--- src/rtl/lsu_pkg.sv ---
// rtl/lsu_pkg.sv - shared state, size and funct3 decode for the load/store unit
package lsu_pkg;

  typedef enum logic [1:0] {IDLE, RD, WR, RESP} lsu_state_t;

  typedef enum logic [1:0] {SZ_B, SZ_H, SZ_W} lsu_size_t;

  localparam logic [2:0] F3_B  = 3'b000;
  localparam logic [2:0] F3_H  = 3'b001;
  localparam logic [2:0] F3_W  = 3'b010;
  localparam logic [2:0] F3_BU = 3'b100;
  localparam logic [2:0] F3_HU = 3'b101;

  function automatic logic is_legal_f3(input logic store, input logic [2:0] funct3);
    if (store)
      return funct3 inside {F3_B, F3_H, F3_W};
    return funct3 inside {F3_B, F3_H, F3_W, F3_BU, F3_HU};
  endfunction

  // The unsigned variants share the size encoding of their signed twins in funct3[1:0].
  function automatic lsu_size_t f3_size(input logic [2:0] funct3);
    case (funct3[1:0])
      2'b00:   return SZ_B;
      2'b01:   return SZ_H;
      default: return SZ_W;
    endcase
  endfunction

endpackage

--- src/rtl/lsu_byte_lane.sv ---
// rtl/lsu_byte_lane.sv - little-endian lane extract/extend for loads and lane merge for sub-word stores
module lsu_byte_lane
  import lsu_pkg::*;
#(
  parameter int XLEN = 32
) (
  input  logic [XLEN-1:0] word,
  input  logic [1:0]      addr,
  input  logic [2:0]      funct3,
  input  logic [XLEN-1:0] wdata,
  output logic [XLEN-1:0] load_data,
  output logic [XLEN-1:0] merged_word
);

  logic [4:0]      shamt;
  logic [XLEN-1:0] lane;
  logic [XLEN-1:0] mask;
  logic [XLEN-1:0] ins;

  always_comb begin
    shamt     = {addr, 3'b000};
    lane      = word >> shamt;
    ins       = wdata << shamt;
    load_data = word;
    mask      = '1;
    case (f3_size(funct3))
      SZ_B: begin
        load_data = funct3[2] ? {{(XLEN-8){1'b0}}, lane[7:0]}
                              : {{(XLEN-8){lane[7]}}, lane[7:0]};
        mask      = {{(XLEN-8){1'b0}}, 8'hFF} << shamt;
      end
      SZ_H: begin
        load_data = funct3[2] ? {{(XLEN-16){1'b0}}, lane[15:0]}
                              : {{(XLEN-16){lane[15]}}, lane[15:0]};
        mask      = {{(XLEN-16){1'b0}}, 16'hFFFF} << shamt;
      end
      default: begin
        load_data = word;
        mask      = '1;
      end
    endcase
    merged_word = (word & ~mask) | (ins & mask);
  end

endmodule

--- src/rtl/lsu_mem_ctrl.sv ---
// rtl/lsu_mem_ctrl.sv - single-outstanding load/store initiator driving a word-organised data memory
module lsu_mem_ctrl
  import lsu_pkg::*;
#(
  parameter int MEM_DEPTH = 64,
  parameter int XLEN      = 32
) (
  input  logic            clk,
  input  logic            reset,
  input  logic            req_valid,
  output logic            req_ready,
  input  logic            req_store,
  input  logic [2:0]      req_funct3,
  input  logic [XLEN-1:0] req_addr,
  input  logic [XLEN-1:0] req_wdata,
  output logic            resp_valid,
  output logic [XLEN-1:0] resp_rdata,
  output logic            resp_err,
  output logic            mem_read,
  output logic            mem_write,
  output logic [XLEN-1:0] mem_addr,
  output logic [XLEN-1:0] mem_wdata,
  input  logic [XLEN-1:0] mem_rdata
);

  lsu_state_t      state, state_next;
  lsu_size_t       req_size;
  logic            req_err;
  logic            store_q;
  logic [2:0]      funct3_q;
  logic [XLEN-1:0] addr_q;
  logic [XLEN-1:0] wdata_q;
  logic [XLEN-1:0] rdata_q;
  logic            err_q;
  logic [XLEN-1:0] load_data;
  logic [XLEN-1:0] merged_word;

  always_comb begin
    req_size = f3_size(req_funct3);
    req_err  = !is_legal_f3(req_store, req_funct3)
             || (req_size == SZ_H && req_addr[0])
             || (req_size == SZ_W && req_addr[1:0] != 2'b00)
             || ((req_addr >> 2) >= XLEN'(MEM_DEPTH));
  end

  lsu_byte_lane #(.XLEN(XLEN)) u_lane (
    .word        (mem_rdata),
    .addr        (addr_q[1:0]),
    .funct3      (funct3_q),
    .wdata       (wdata_q),
    .load_data   (load_data),
    .merged_word (merged_word)
  );

  always_ff @(posedge clk or posedge reset) begin
    if (reset)
      state <= IDLE;
    else
      state <= state_next;
  end

  // resp_rdata only changes on the edge that enters RESP, so it holds between responses.
  always_ff @(posedge clk or posedge reset) begin
    if (reset) begin
      store_q  <= 1'b0;
      funct3_q <= '0;
      addr_q   <= '0;
      wdata_q  <= '0;
      rdata_q  <= '0;
      err_q    <= 1'b0;
    end else begin
      case (state)
        IDLE: begin
          if (req_valid) begin
            store_q  <= req_store;
            funct3_q <= req_funct3;
            addr_q   <= req_addr;
            wdata_q  <= req_wdata;
            err_q    <= req_err;
            if (req_err)
              rdata_q <= '0;
          end
        end
        RD: begin
          if (store_q)
            wdata_q <= merged_word;
          else
            rdata_q <= load_data;
        end
        WR:      rdata_q <= '0;
        default: ;
      endcase
    end
  end

  always_comb begin
    state_next = state;
    req_ready  = 1'b0;
    mem_read   = 1'b0;
    mem_write  = 1'b0;
    mem_addr   = '0;
    resp_valid = 1'b0;
    resp_err   = 1'b0;
    case (state)
      IDLE: begin
        req_ready = 1'b1;
        if (req_valid) begin
          if (req_err)
            state_next = RESP;
          else if (!req_store || req_size != SZ_W)
            state_next = RD;
          else
            state_next = WR;
        end
      end
      RD: begin
        mem_read   = 1'b1;
        mem_addr   = addr_q >> 2;
        state_next = store_q ? WR : RESP;
      end
      WR: begin
        mem_write  = 1'b1;
        mem_addr   = addr_q >> 2;
        state_next = RESP;
      end
      RESP: begin
        resp_valid = 1'b1;
        resp_err   = err_q;
        state_next = IDLE;
      end
      default: state_next = IDLE;
    endcase
  end

  assign mem_wdata  = (state == WR) ? wdata_q : '0;
  assign resp_rdata = rdata_q;

endmodule

--- config.mk ---
export PLATFORM = ihp-sg13g2
export DESIGN_NAME = lsu_mem_ctrl
export DESIGN_NICKNAME = d
export VERILOG_FILES = /design/src/rtl/lsu_pkg.sv /design/src/rtl/lsu_byte_lane.sv /design/src/rtl/lsu_mem_ctrl.sv
export SDC_FILE = /design/constraint.sdc
export NUM_CORES = 1
export LEC_CHECK = 0
export ABC_AREA = 0
export CAP_MARGIN = 20
export CORE_ASPECT_RATIO = 0.8
export CORE_MARGIN = 25
export CORE_UTILIZATION = 45
export DETAILED_ROUTE_END_ITERATION = 16
export DONT_BUFFER_PORTS = 1
export GPL_ROUTABILITY_DRIVEN = 0
export GPL_TIMING_DRIVEN = 0
export PLACE_DENSITY = 0.62
export SYNTH_ARGS = -nofsm -noshare
export SYNTH_HDL_FRONTEND = slang
export SYNTH_HIERARCHICAL = 1
export SYNTH_SLANG_ARGS = --single-unit
--- constraint.sdc ---
create_clock -name clk -period 6.6 [get_ports clk]
set_input_delay 1.32 -clock clk [delete_from_list [all_inputs] [get_ports clk]]
set_output_delay 1.32 -clock clk [all_outputs]
set_load 0.05 [all_outputs]
-- Yosys cells after proc, flatten, opt, wreduce, memory -nomap -nowiden
Cells that the tools add are included.
- $lt $le $gt $ge: 1
- equality and inequality tests: 17
- shift-type cells: 4
- muxes and demuxes: 28
- bitwise gates (word level): 4
- reductions and logical operators: 22
- operators by type and width (operator ; number):
    32-bit two-way mux ; 8
    32-bit one-hot mux with 2 select lines ; 3
    32-bit one-hot mux with 3 select lines ; 1
    32-bit AND ; 2
    32-bit inverter ; 1
    32-bit OR ; 1
    16-bit by 5-bit << shifter with 32-bit output, first input constant ; 1
    32-bit by 5-bit << shifter with 32-bit output ; 1
    8-bit by 5-bit << shifter with 32-bit output, first input constant ; 1
    32-bit by 5-bit >> shifter with 16-bit output ; 1
    30-bit by 7-bit >= comparator with 1-bit output, second input constant ; 1
    30-bit two-way mux ; 1
    2-bit by 1-bit equality test with 1-bit output, second input constant ; 5
    2-bit != test, second input constant ; 5
    1-bit two-way mux ; 9
    2-bit logical NOT ; 4
    2-bit one-hot mux with 2 select lines ; 2
    2-bit one-hot mux with 4 select lines ; 1
    2-bit equality test, second input constant ; 3
    3-bit equality test, second input constant ; 2
    2-bit two-way mux ; 3
    3-bit nonzero test ; 2
    5-bit nonzero test ; 1
    1-bit logical OR ; 4
    10 further kinds ; 13
- register bits: 103
- output and inout port bits: 101

-- Longest topological paths before layout
Gate-level depths: netlist of run 1.
- depth after elaboration: 11
- mapped depth: 10
- gate-level depth less buffers: 6

-- Hierarchy
Netlist of run 1, hierarchy kept.
- by module, submodules not included (module ; instances ; cells an instance ; area each (sq um)):
    lsu_mem_ctrl ; 1 ; 511 ; 9163.3
    lsu_byte_lane ; 1 ; 263 ; 2795.2

-- Worst setup path before layout of run 1
No wires, ideal clock.
- kind: reg2out
- start point: register state[1]
- end point: output port mem_wdata[22]
- arrival: 1.000 ns
- data required time: 5.280 ns
- path slack: 4.280 ns
- cell stages (with the launch flop): 6
- path through: dfrbpq_1 buf_4 nor2b_1 buf_2 buf_1 and2_1
- longest elaborated chain between the ends: 2
- ends and longest elaborated chain (item ; RTL line ; source):
    start: declaration ; lsu_mem_ctrl.sv:26 ; lsu_state_t state, state_next;
    start signal: assignment ; lsu_mem_ctrl.sv:59 ; state <= state_next;
    2-bit equality test ; lsu_mem_ctrl.sv:135 ; assign mem_wdata = (state == WR) ? wdata_q : '0;
    32-bit two-way mux ; lsu_mem_ctrl.sv:135 ;
    end: declaration ; lsu_mem_ctrl.sv:22 ; output logic [XLEN-1:0] mem_wdata,
No other way between the ends.

-- Worst setup path in the final report of run 1
- start point: register state[1]
- end point: output port mem_addr[8]
- longest elaborated chain between the ends: 3
- ends and longest elaborated chain (item ; RTL line ; source):
    2-bit equality test / 2-bit by 1-bit equality test with 1-bit output (equally long branches) ; lsu_mem_ctrl.sv:104 ; case (state)
    2-bit OR reduction (no line) * ; -- ;
    30-bit two-way mux * ; lsu_mem_ctrl.sv:104 ;
    end: declaration ; lsu_mem_ctrl.sv:21 ; output logic [XLEN-1:0] mem_addr,
Mark *: on every way between the ends. The rest lies on a longest branch, timed or not.

==> summary.md, run 1 <==
| Metric | Value |
|---|---|
| Worst skew pair latency | `0.31 ns` |
| Failing checks | `max-fanout violations` |
| Setup Viol. Count Final | `0` |
| Logic gate share of total power | `45.3%` |
| Reg2Reg Setup Slack | `4.55 ns` |
| Switching pwr | `1.62 mW` |
| Synth warnings | `4` |
| DR DRC count | `0` |
| Crit-path slowest cell | `and2_1` |
| Leakage | `869 nW` |
| Max-cap violations | `0` |
| Drt first pass iters | `5` |
| Proportion of layout cells with a drive suffix above 1 | `6.94%` |
| Well tap count | `0` |
| Setup TNS | `0 ns` |
| Switching Fraction | `42.3%` |
| Cell breakdown of the critical path | `buf_4 -> buf_1 -> nor2b_1 -> buf_2 -> or2_1 -> buf_1 -> buf_2 -> buf_1 -> and2_1` |
| Inst Count DP | `849` |
| Cell repeated most along the worst path | `buf_1` |
| Root Driver | `buf_8` |
| GRT Total Usage | `10.2%` |
| Fin crit share | `47.4%` |
| Crit path max-delay family | `buffers and inverters` |
| Num rows | `38` |
| Tmin final | `3.13 ns` |
| Distinct cells, synth | `32` |
| Startpoint Class | `flip-flop` |
| Total grt overflow | `0` |
| Worst hold path class | `flip-flop to flip-flop` |
| Fin area | `0.0133 mm^2` |
| Clock Power Share | `14.5%` |
| RSZ-0062 raised after global routing | `false` |
| Max-fanout violation count | `1` |
| Core Region | `0.0261 mm^2` |
| CP Max Fanout | `8` |
| Vias | `6342` |
| Area growth syn-to-layout | `11.5%` |
| PostCTS Resize Cnt | `0` |
| CP arrival | `1.81 ns` |
| CTS Buf Count | `17` |
| Die Area | `0.0455 mm^2` |
| Vias in the first global route | `6376` |
| CTS tree | `done` |
| # Post-CTS Setup Buffers | `0` |
| Final cell count without fillers | `879` |
| Critical path class | `flip-flop to primary output` |
| Initial antenna violation count | `0` |
| CP bufs+invs | `6` |
| Clk sinks | `103` |
| Synth area leaders | `dfrbpq_1, mux2_1, a21oi_1, and2_1, o21ai_1` |
| DR vias/cell | `7.22` |
| Required time of the critical path | `5.28 ns` |
| Yosys top cell area share | `42.2%` |
| Max_slew headroom | `86.5%` |
| Placed Instance Area | `0.0125 mm^2` |
| CTS Hold Bufs | `0` |
| Wirelength per Cell | `40.8 um` |
| IO buf count | `0` |
| Pwr dens | `288 mW/mm^2` |
| Yosys top cell by area | `dfrbpq_1` |
| Routed Antenna Nets | `0` |
| Fin nets | `975` |
| Internal power | `2.22 mW` |
| Drt initial violations | `460` |
| Largest net degree at the start of global routing | `17` |
| Crit. End Element | `primary output` |
| Status | `complete, but fails checks` |
| Starting Density | `45.9%` |
| DRT Wirelength | `35900 um` |
| Filler cells | `1514` |
| #FFs+latches synth | `103` |
| Post-synthesis sequential area ratio | `42.2%` |
| Clk_skew | `0.0169 ns` |
| IO Count | `204` |
| Final Slew Violations | `0` |
| CP max stage delay | `0.29 ns` |
| N_diodes | `0` |
| Clock Path Buffers | `2` |
| Cell count after synthesis | `774` |
| Average cell area after synthesis | `15.5 um^2` |
| DP HPWL | `30100 um` |
| First-pass GRT wire length | `51600 um` |
| Maximum VDD drop | `4.63 mV` |
| H-Tree Depth | `4` |
| Post-synth top flop | `dfrbpq_1` |
| Syn Std Cell Area | `0.0120 mm^2` |
| Max Clk Rate | `0.320 GHz` |
| Clock Pin Slew Worst Setup and Hold Paths | `0.03 ns` |
| Synth cell count leaders | `dfrbpq_1, a21oi_1, and2_1` |
| Sequential share of power | `40.2%` |
| Most common cell in the synthesized netlist | `dfrbpq_1` |
| Worst-Margin Slew | `0.338 ns` |
| Chip Height | `196 um` |
| Final Hold Vio Count | `0` |
| Die width | `232 um` |
[logic make-up after synthesis]
kind of cell | synth area share (%)
AND/OR/NAND/NOR | 19.2
AO/OA/AOI/OAI | 21.1
flip-flops | 42.2
buffers and inverters | 6.66
multiplexers | 10.8
other | 0.0607
[layout by cell type, fill, tap and decap left out]
master      n
a21o_1     24
a21oi_1    89
a221oi_1   15
a22oi_1    52
and2_1     78
and3_1      4
and3_2      1
buf_1     117
buf_16     16
buf_2      27
buf_4       7
buf_8       6
dfrbpq_1  103
inv_1      18
mux2_1     68
mux2_2      1
mux4_1      1
nand2_1    39
nand2_2     1
nand2b_1    2
nand3_1    32
nand3b_1    1
nor2_1     47
nor2b_1    37
nor2b_2     1
nor3_1     11
nor4_1      5
nor4_2      1
o21ai_1    69
or2_1       2
or3_1       1
or4_1       1
tielo       2
[registers in the layout, indices dropped and copies added, names as in the netlist]
name / count
addr_q: 32
err_q: 1
funct3_q: 3
resp_rdata: 32
state: 2
store_q: 1
wdata_q: 32
[layout make-up]
cell class	count	area [um^2]	area share (%)
Clock inverter	9	49.0	0.367
Tie cell	2	14.5	0.109
Clock buffer	17	749	5.62
Timing Repair Buffer	78	566	4.25
Multi-Input combinational cell	583	6110	45.8
Buffer	78	748	5.61
Sequential cell	103	5050	37.8
Inverter	9	49.0	0.367
[power groups by stage]
stage               combinational [mW]  sequential, mW  clock [mW]
floorplan                         1.32            1.46           0
global placement                  1.60            1.55           0
detailed placement                1.71            1.55           0
CTS                               1.71            1.55       0.563
global route                      1.87            1.57       0.586
finish                            1.74            1.54       0.556
[layer usage]
metal   track usage (%)  wire [um]  vias up
Metal4           0.0858       1370        4
Metal2             23.2      16800     3056
Metal1                -          -     3032
Metal3             18.2      17700      250
Metal5                0         16        -
[worst min-delay path, delay by kind of cell (launching register included)]
| family | cells | cell delay, ns |
|---|---|---|
| AOI/OAI and AO/OA | 1 | 0.04 |
| and+or+nand+nor | 1 | 0.03 |
| DFF | 1 | 0.17 |
[path summary, 6_finish.rpt]
path / startpoint / to / cells after the start
min: err_q / err_q / 2
max: state[1] / mem_addr[8] / 9
min in group asynchronous: reset / addr_q[18] / 2
max in group asynchronous: reset / wdata_q[0] / 5
min reg2reg: err_q / err_q / 2
max reg2reg: addr_q[0] / resp_rdata[0] / 12
[through the flow]
step / hold slack, ns / util [%] / total power, mW / setup WS (ns)
after floorplan: 0.262 / - / 2.79 / 3.30
after global placement: 0.276 / 45.9 / 3.15 / 2.66
after detailed placement: 0.276 / 48.0 / 3.26 / 3.79
after CTS: 0.286 / 51.0 / 3.82 / 3.46
after global routing: 0.298 / 51.2 / 4.03 / 3.32
final: 0.287 / 51.2 / 3.84 / 3.47
(Power assumes the default switching activity.)
==> inputs of run 2 (changes only) <==
--- a/config.mk
+++ b/config.mk
@@ -5,7 +5,7 @@
 export SDC_FILE = /design/constraint.sdc
 export NUM_CORES = 1
 export LEC_CHECK = 0
-export ABC_AREA = 0
+export ABC_AREA = 1
 export CAP_MARGIN = 20
 export CORE_ASPECT_RATIO = 0.8
 export CORE_MARGIN = 25
@@ -14,7 +14,7 @@
 export DONT_BUFFER_PORTS = 1
 export GPL_ROUTABILITY_DRIVEN = 0
 export GPL_TIMING_DRIVEN = 0
-export PLACE_DENSITY = 0.62
+export PLACE_DENSITY = 0.65
 export SYNTH_ARGS = -nofsm -noshare
 export SYNTH_HDL_FRONTEND = slang
 export SYNTH_HIERARCHICAL = 1
==> constraint.sdc (replaced) <==
create_clock -name clk -period 2.71 [get_ports clk]
set_input_delay 0.542 -clock clk [delete_from_list [all_inputs] [get_ports clk]]
set_output_delay 0.542 -clock clk [all_outputs]
set_load 0.05 [all_outputs]
==> run 2 against run 1 <==
Synthesized cell count grew 17%. Synthesized area grew 1.4%. The run still ends with max-fanout violations unresolved. Hold slack gained 0.0022 ns. Combinational power grew 140%. Global-route usage shrank 0.54 points. Worst setup slack lost 3.2 ns. Sequential power grew 140%. Final cell count grew 15%. Largest power group unchanged.
==> summary.md, run 2 <==
| Metric | Value |
|---|---|
| Proportion of layout cells with a drive suffix above 1 | `10.5% (+3.6 points)` |
| Max Clk Rate | `0.403 GHz` |
| Required time of the critical path | `2.17 ns (-3.11 ns)` |
| Highest-count cells in the layout ignoring fill and taps | `nand2_1, o21ai_1, buf_1` |
| Drt initial violations | `416 (-9.6%)` |
| GRT Total Usage | `9.70% (-0.54 points)` |
| Routed Metal2 length | `15900 um (-5.5%)` |
| Status | `complete, but fails checks` |
| N_diodes | `0 (unchanged)` |
| CTS Hold Bufs | `0 (unchanged)` |
| Crit-path slowest cell | `nor2_1` |
| Worst hold path class | `flip-flop to flip-flop` |
| Clock Path Buffers | `2 (unchanged)` |
| Leakage | `860 nW (-0.97%)` |
| Setup Viol. Count Final | `0 (unchanged)` |
| Routed Antenna Nets | `0 (unchanged)` |
| CTS Buf Count | `17 (unchanged)` |
| Wirelength per Cell | `34.0 um (-17%)` |
| Average cell area after synthesis | `13.4 um^2 (-13%)` |
| Root Driver | `buf_8` |
| Yosys top cell by area | `dfrbpq_1` |
| CP arrival | `1.94 ns (+0.13 ns)` |
| Failing checks | `max-fanout violations` |
| Core Region | `0.0263 mm^2 (+0.79%)` |
| Largest net degree at the start of global routing | `17 (unchanged)` |
| Commonest non-fill, non-tap cell in the layout | `nand2_1` |
| Fin nets | `1105 (+13%)` |
| DR vias/cell | `6.25 (-13%)` |
| Tot Pwr | `9.24 mW (+140%)` |
| Yosys top cell area share | `41.6% (-0.59 points)` |
| Num rows | `38 (unchanged)` |
| DP HPWL | `28800 um (-4.3%)` |
| Synth warnings | `4 (unchanged)` |
| CP Max Fanout | `8 (unchanged)` |
| Dpl ws | `0.198 ns (-3.59 ns)` |
| Die width | `234 um (+0.55%)` |
| Well tap count | `0 (unchanged)` |
| Crit path max-delay family | `simple AND/OR/NAND/NOR gates` |
| Chip Height | `197 um (+0.52%)` |
| Area growth syn-to-layout | `11.3%` |
| RSZ-0062 raised after global routing | `false` |
| Tmin final | `2.48 ns` |
| Total grt overflow | `0 (unchanged)` |
| Vias | `6309 (-0.52%)` |
| Fin crit share | `91.6%` |
| Routed Metal4 length | `957 um (-30%)` |
| Placed Instance Area | `0.0127 mm^2 (+1.6%)` |
| Cell count after synthesis | `904 (+17%)` |
| Max-cap violations | `0 (unchanged)` |
| Synth area leaders | `dfrbpq_1, nand2_1, o21ai_1, nor2b_1, nand2_2` |
| Cell breakdown of the critical path | `inv_1 -> nor2_2 -> inv_1 -> buf_1 -> buf_1 -> nor2_1` |
| Worst skew pair latency | `0.31 ns (about the same)` |
| Final Slew Violations | `0 (unchanged)` |
| Initial antenna violation count | `0 (unchanged)` |
| First-pass GRT wire length | `48800 um (-5.3%)` |
| Post-synth top flop | `dfrbpq_1` |
| Synth cell count leaders | `nand2_1, o21ai_1, dfrbpq_1` |
| Die Area | `0.0460 mm^2 (+1.1%)` |
| Worst setup margin | `0.227 ns (-3.24 ns)` |
| H-Tree Depth | `4 (unchanged)` |
| Post-synthesis sequential area ratio | `41.6% (-0.59 points)` |
| Pwr dens | `684 mW/mm^2 (+140%)` |
| Fin area | `0.0135 mm^2 (+1.3%)` |
| Most common cell in the synthesized netlist | `nand2_1` |
| CP max stage delay | `0.46 ns (+0.17 ns)` |
| #FFs+latches synth | `103 (unchanged)` |
| CP bufs+invs | `4 (-2)` |
| Critical path class | `flip-flop to primary output` |
| IO Count | `204 (unchanged)` |
| Clk_skew | `0.00917 ns (-0.00776 ns)` |
| DR DRC count | `0 (unchanged)` |
| Metal3 WL | `17400 um (-1.5%)` |
| Clk sinks | `103 (unchanged)` |
| Max-fanout violation count | `1 (unchanged)` |
| Syn Std Cell Area | `0.0121 mm^2 (+1.4%)` |
| Maximum VDD drop | `12.4 mV (+170%)` |
| CTS tree | `done` |
| Final Hold Vio Count | `0 (unchanged)` |
| Distinct cells, synth | `23 (-28%)` |
| Vias in the first global route | `6471 (+1.5%)` |
| Clock Pin Slew Worst Setup and Hold Paths | `0.03 ns (about the same)` |
| Crit. End Element | `primary output` |
| Drt first pass iters | `4 (-1)` |
| # Post-CTS Setup Buffers | `0 (unchanged)` |
| Starting Density | `46.2% (+0.28 points)` |
| Max_slew headroom | `78.0% (-8.5 points)` |
| Worst-Margin Slew | `0.552 ns (+0.213 ns)` |
| IO buf count | `0 (unchanged)` |
| Startpoint Class | `flip-flop` |
| DRT Wirelength | `34300 um (-4.5%)` |
[run 2: changes by cell type in the layout (fill, tap and decap cells not counted), sizes merged, moves of 34 or more]
cell / previous run / this run
a21oi: 89 / 23
nor2b: 38 / 85
nand2: 40 / 233
o21ai: 69 / 127
inv: 18 / 74
nand2b: 2 / 36
mux2: 69 / 27
and2: 78 / 5
[run 2: layout make-up]
cell class / instances / area, um^2
Inverter: 65 / 372
Sequential cell: 103 / 5050
Multi-Input combinational cell: 672 / 6070
Tie cell: 2 / 14.5
Clock buffer: 17 / 749
Timing Repair Buffer: 78 / 566
Buffer: 63 / 637
Clock inverter: 9 / 49.0
Fill cell: 1587 / 12800
[run 2: logic make-up after synthesis]
group | synth area share, %
mux | 4.04
compound gates | 13.5
simple gates | 32.4
flops | 41.6
buf+inv | 8.32
other cells | 0.0598
[run 2: tightest hold or removal path, delay by kind of cell (launching register included)]
| kind | cells | cell delay (ns) |
|---|---|---|
| compound gates | 1 | 0.04 |
| flops | 1 | 0.18 |
| simple gates | 1 | 0.04 |
[run 2: final timing paths]
kind	startpoint	end	slack, ns	cells after the start
setup / recovery	state[1]	mem_wdata[3]	0.23	6
hold / removal	addr_q[22]	addr_q[22]	0.29	2
setup reg to reg	addr_q[1]	resp_rdata[22]	0.63	18
hold reg to reg	addr_q[22]	addr_q[22]	0.29	2
max in group asynchronous	reset	wdata_q[20]	1.15	6
min in group asynchronous	reset	state[1]	0.75	3
[run 2: per-stage QoR]
stage / hold WS, ns / setup TNS, ns / cells / utilization, %
finish: 0.290 / 0 / 1009 / 51.4
floorplan: 0.266 / 0 / 905 / -
detailed placement: 0.280 / 0 / 983 / 48.4
global route: 0.304 / 0 / 1009 / 51.4
global placement: 0.277 / -49.46 / 905 / 46.2
CTS: 0.290 / 0 / 1009 / 51.4
[run 2: timing repair]
item,in CTS,in global routing
gates resized for setup,1,0
hold endpoints to repair,0,0
setup endpoints to repair,10,0
[run 2: power by group]
part           internal, mW  switching, mW
sequential             3.01          0.681
clock                 0.895          0.462
combinational          1.50           2.68
[run 2: layer usage]
metal | up-vias | global-route usage, % | part of all wire, %
Metal5 | - | 0 | 0.047
Metal2 | 2928 | 21.4 | 46
Metal1 | 3205 | - | -
Metal4 | 2 | 0 | 2.8
Metal3 | 174 | 17.7 | 51
==> inputs of run 3 (changes only) <==
--- a/config.mk
+++ b/config.mk
@@ -5,14 +5,12 @@
 export SDC_FILE = /design/constraint.sdc
 export NUM_CORES = 1
 export LEC_CHECK = 0
-export ABC_AREA = 1
 export CAP_MARGIN = 20
 export CORE_ASPECT_RATIO = 0.8
 export CORE_MARGIN = 25
 export CORE_UTILIZATION = 45
 export DETAILED_ROUTE_END_ITERATION = 16
 export DONT_BUFFER_PORTS = 1
-export GPL_ROUTABILITY_DRIVEN = 0
 export GPL_TIMING_DRIVEN = 0
 export PLACE_DENSITY = 0.65
 export SYNTH_ARGS = -nofsm -noshare
==> run 3 against run 2 <==
The run still ends with max-fanout violations unresolved. Non-clock buffer count up 16. Count of clock-buffer cells in the layout unchanged. Worst setup slack better by 0.13 ns. Utilization down 0.23 points. Register-to-register slack better by 0.10 ns. Die area down 1.1%. Total power up 1.4%. Sequential power up 2%. Global-route usage up 0.72 points. First-iteration DRC count up 19%. Critical path type unchanged. Critical endpoint is now mem_addr[7].
==> summary.md, run 3 (same netlist as run 1, synthesis figures left out) <==
| Metric | Value |
|---|---|
| CP Max Fanout | `8 (unchanged)` |
| Max-fanout violation count | `1 (unchanged)` |
| Placed Instance Area | `0.0125 mm^2 (-1.4%)` |
| Required time of the critical path | `2.17 ns (about the same)` |
| Final Slew Violations | `0 (unchanged)` |
| RSZ-0062 raised after global routing | `false` |
| Final Hold Vio Count | `0 (unchanged)` |
| Well tap count | `0 (unchanged)` |
| Chip Height | `196 um (-0.52%)` |
| Drt initial violations | `496 (+19%)` |
| Status | `complete, but fails checks` |
| N_diodes | `0 (unchanged)` |
| CTS tree | `done` |
| Area growth syn-to-layout | `11.5%` |
| Commonest non-fill, non-tap cell in the layout | `buf_1` |
| Setup TNS | `0 ns (unchanged)` |
| First-pass GRT wire length | `52900 um (+8.2%)` |
| Critical path class | `flip-flop to primary output` |
| Die width | `232 um (-0.55%)` |
| Total grt overflow | `0 (unchanged)` |
| DP HPWL | `30500 um (+6.0%)` |
| Dpl ws | `0.671 ns (+0.473 ns)` |
| GRT Total Usage | `10.4% (+0.72 points)` |
| Fin area | `0.0133 mm^2 (-1.2%)` |
| Setup Viol. Count Final | `0 (unchanged)` |
| Die Area | `0.0455 mm^2 (-1.1%)` |
| DR DRC count | `0 (unchanged)` |
| Failing checks | `max-fanout violations` |
| Routed Antenna Nets | `0 (unchanged)` |
| CTS Hold Bufs | `0 (unchanged)` |
| Worst skew pair latency | `0.31 ns (about the same)` |
| Root Driver | `buf_8` |
| Crit-path slowest cell | `and2_1` |
| PostCTS Resize Cnt | `0 (-1)` |
| Core Util, Final | `51.2% (-0.23 points)` |
| Initial antenna violation count | `0 (unchanged)` |
| Fin crit share | `87.0% (-4.6 points)` |
| Max-cap violations | `0 (unchanged)` |
| Tmin final | `2.36 ns (-0.125 ns)` |
| Fin nets | `976 (-12%)` |
| Maximum VDD drop | `11.3 mV (-8.7%)` |
| Cell repeated most along the worst path | `buf_1` |
| DRT Wirelength | `36300 um (+5.8%)` |
| CTS Buf Count | `17 (unchanged)` |
| Proportion of layout cells with a drive suffix above 1 | `6.93% (-3.6 points)` |
| H-Tree Depth | `4 (unchanged)` |
| Vias in the first global route | `6616 (+2.2%)` |
| Clk sinks | `103 (unchanged)` |
| Clk_skew | `0.0138 ns (+0.00460 ns)` |
| Drt first pass iters | `4 (unchanged)` |
| Leakage | `868 nW (+0.86%)` |
| Worst hold path class | `flip-flop to flip-flop` |
| Worst setup margin | `0.352 ns (+0.125 ns)` |
| IO Count | `204 (unchanged)` |
| # Post-CTS Setup Buffers | `0 (unchanged)` |
| Clock Path Buffers | `2 (unchanged)` |
| Max_slew headroom | `85.6% (+7.5 points)` |
| IO buf count | `0 (unchanged)` |
| Clock Pin Slew Worst Setup and Hold Paths | `0.03 ns (about the same)` |
| Pwr dens | `702 mW/mm^2 (+2.7%)` |
| Cell breakdown of the critical path | `buf_4 -> buf_1 -> nor2b_1 -> buf_2 -> or2_1 -> buf_1 -> buf_2 -> buf_1 -> and2_1` |
| Tot Pwr | `9.37 mW (+1.4%)` |
| Largest net degree at the start of global routing | `17 (unchanged)` |
| RD Place Congestion | `0.597` |
| Crit. End Element | `primary output` |
| Wirelength per Cell | `41.2 um (+21%)` |
| Vias | `6405 (+1.5%)` |
| Core Region | `0.0261 mm^2 (-0.79%)` |
| Max Clk Rate | `0.424 GHz (+5.3%)` |
| Startpoint Class | `flip-flop` |
| CP arrival | `1.82 ns (-0.12 ns)` |
| Worst-Margin Slew | `0.362 ns (-0.189 ns)` |
| Starting Density | `45.9% (-0.28 points)` |
| CP max stage delay | `0.29 ns (-0.17 ns)` |
| Num rows | `38 (unchanged)` |
| DR vias/cell | `7.28 (+16%)` |
| Highest-count cells in the layout ignoring fill and taps | `buf_1, dfrbpq_1, a21oi_1` |
[run 3: cell count changes in the layout (fill, tap and decap cells not counted), moves of 48 or more]
cell and delta:
a21oi_1 +66, and2_1 +73, inv_1 -52, nand2_1 -148, nor2b_1 -48, o21ai_1 -58
[run 3: critical path: cells and delay by family (launching register included)]
kind | cells | cell delay, ns
buffers and inverters | 6 | 0.81
AND/OR/NAND/NOR | 3 | 0.53
flip-flops | 1 | 0.17
[run 3: worst paths after layout]
path / startpoint / endpoint / slack [ns] / depth (start not counted)
max in group asynchronous: reset / wdata_q[20] / 1.26 / 5
worst min-delay path: err_q / err_q / 0.29 / 2
worst min register to register: err_q / err_q / 0.29 / 2
worst max register to register: addr_q[0] / resp_rdata[3] / 0.73 / 12
worst max-delay path: state[1] / mem_addr[7] / 0.35 / 9
min in group asynchronous: reset / err_q / 0.63 / 2
[run 3: layout make-up]
type	instances	area, um^2
Tie cell	2	14.5
Sequential cell	103	5050
Clock buffer	17	749
Clock inverter	9	49.0
Fill cell	1525	12700
Timing Repair Buffer	79	573
Inverter	9	49.0
Multi-Input combinational cell	583	6110
Buffer	78	748
[run 3: where the power goes]
group          switching [mW]  internal (mW)  total [mW]
Clock                   0.456          0.894        1.35
Sequential              0.721           3.04        3.76
Combinational            2.79           1.46        4.26
[run 3: metal layers]
| layer | global-route usage [%] | wire [um] | vias to the layer above |
|---|---|---|---|
| Metal3 | 17.9 | 17300 | 252 |
| Metal5 | 0 | 29 | - |
| Metal4 | 0.600 | 1680 | 7 |
| Metal1 | - | - | 3037 |
| Metal2 | 23.8 | 17200 | 3109 |
[run 3: through the flow]
step	std cells	hold slack, ns
final	880	0.291
after global routing	880	0.317
after CTS	877	0.292
after detailed placement	851	0.278
after global placement	775	0.275
after floorplan	775	0.262
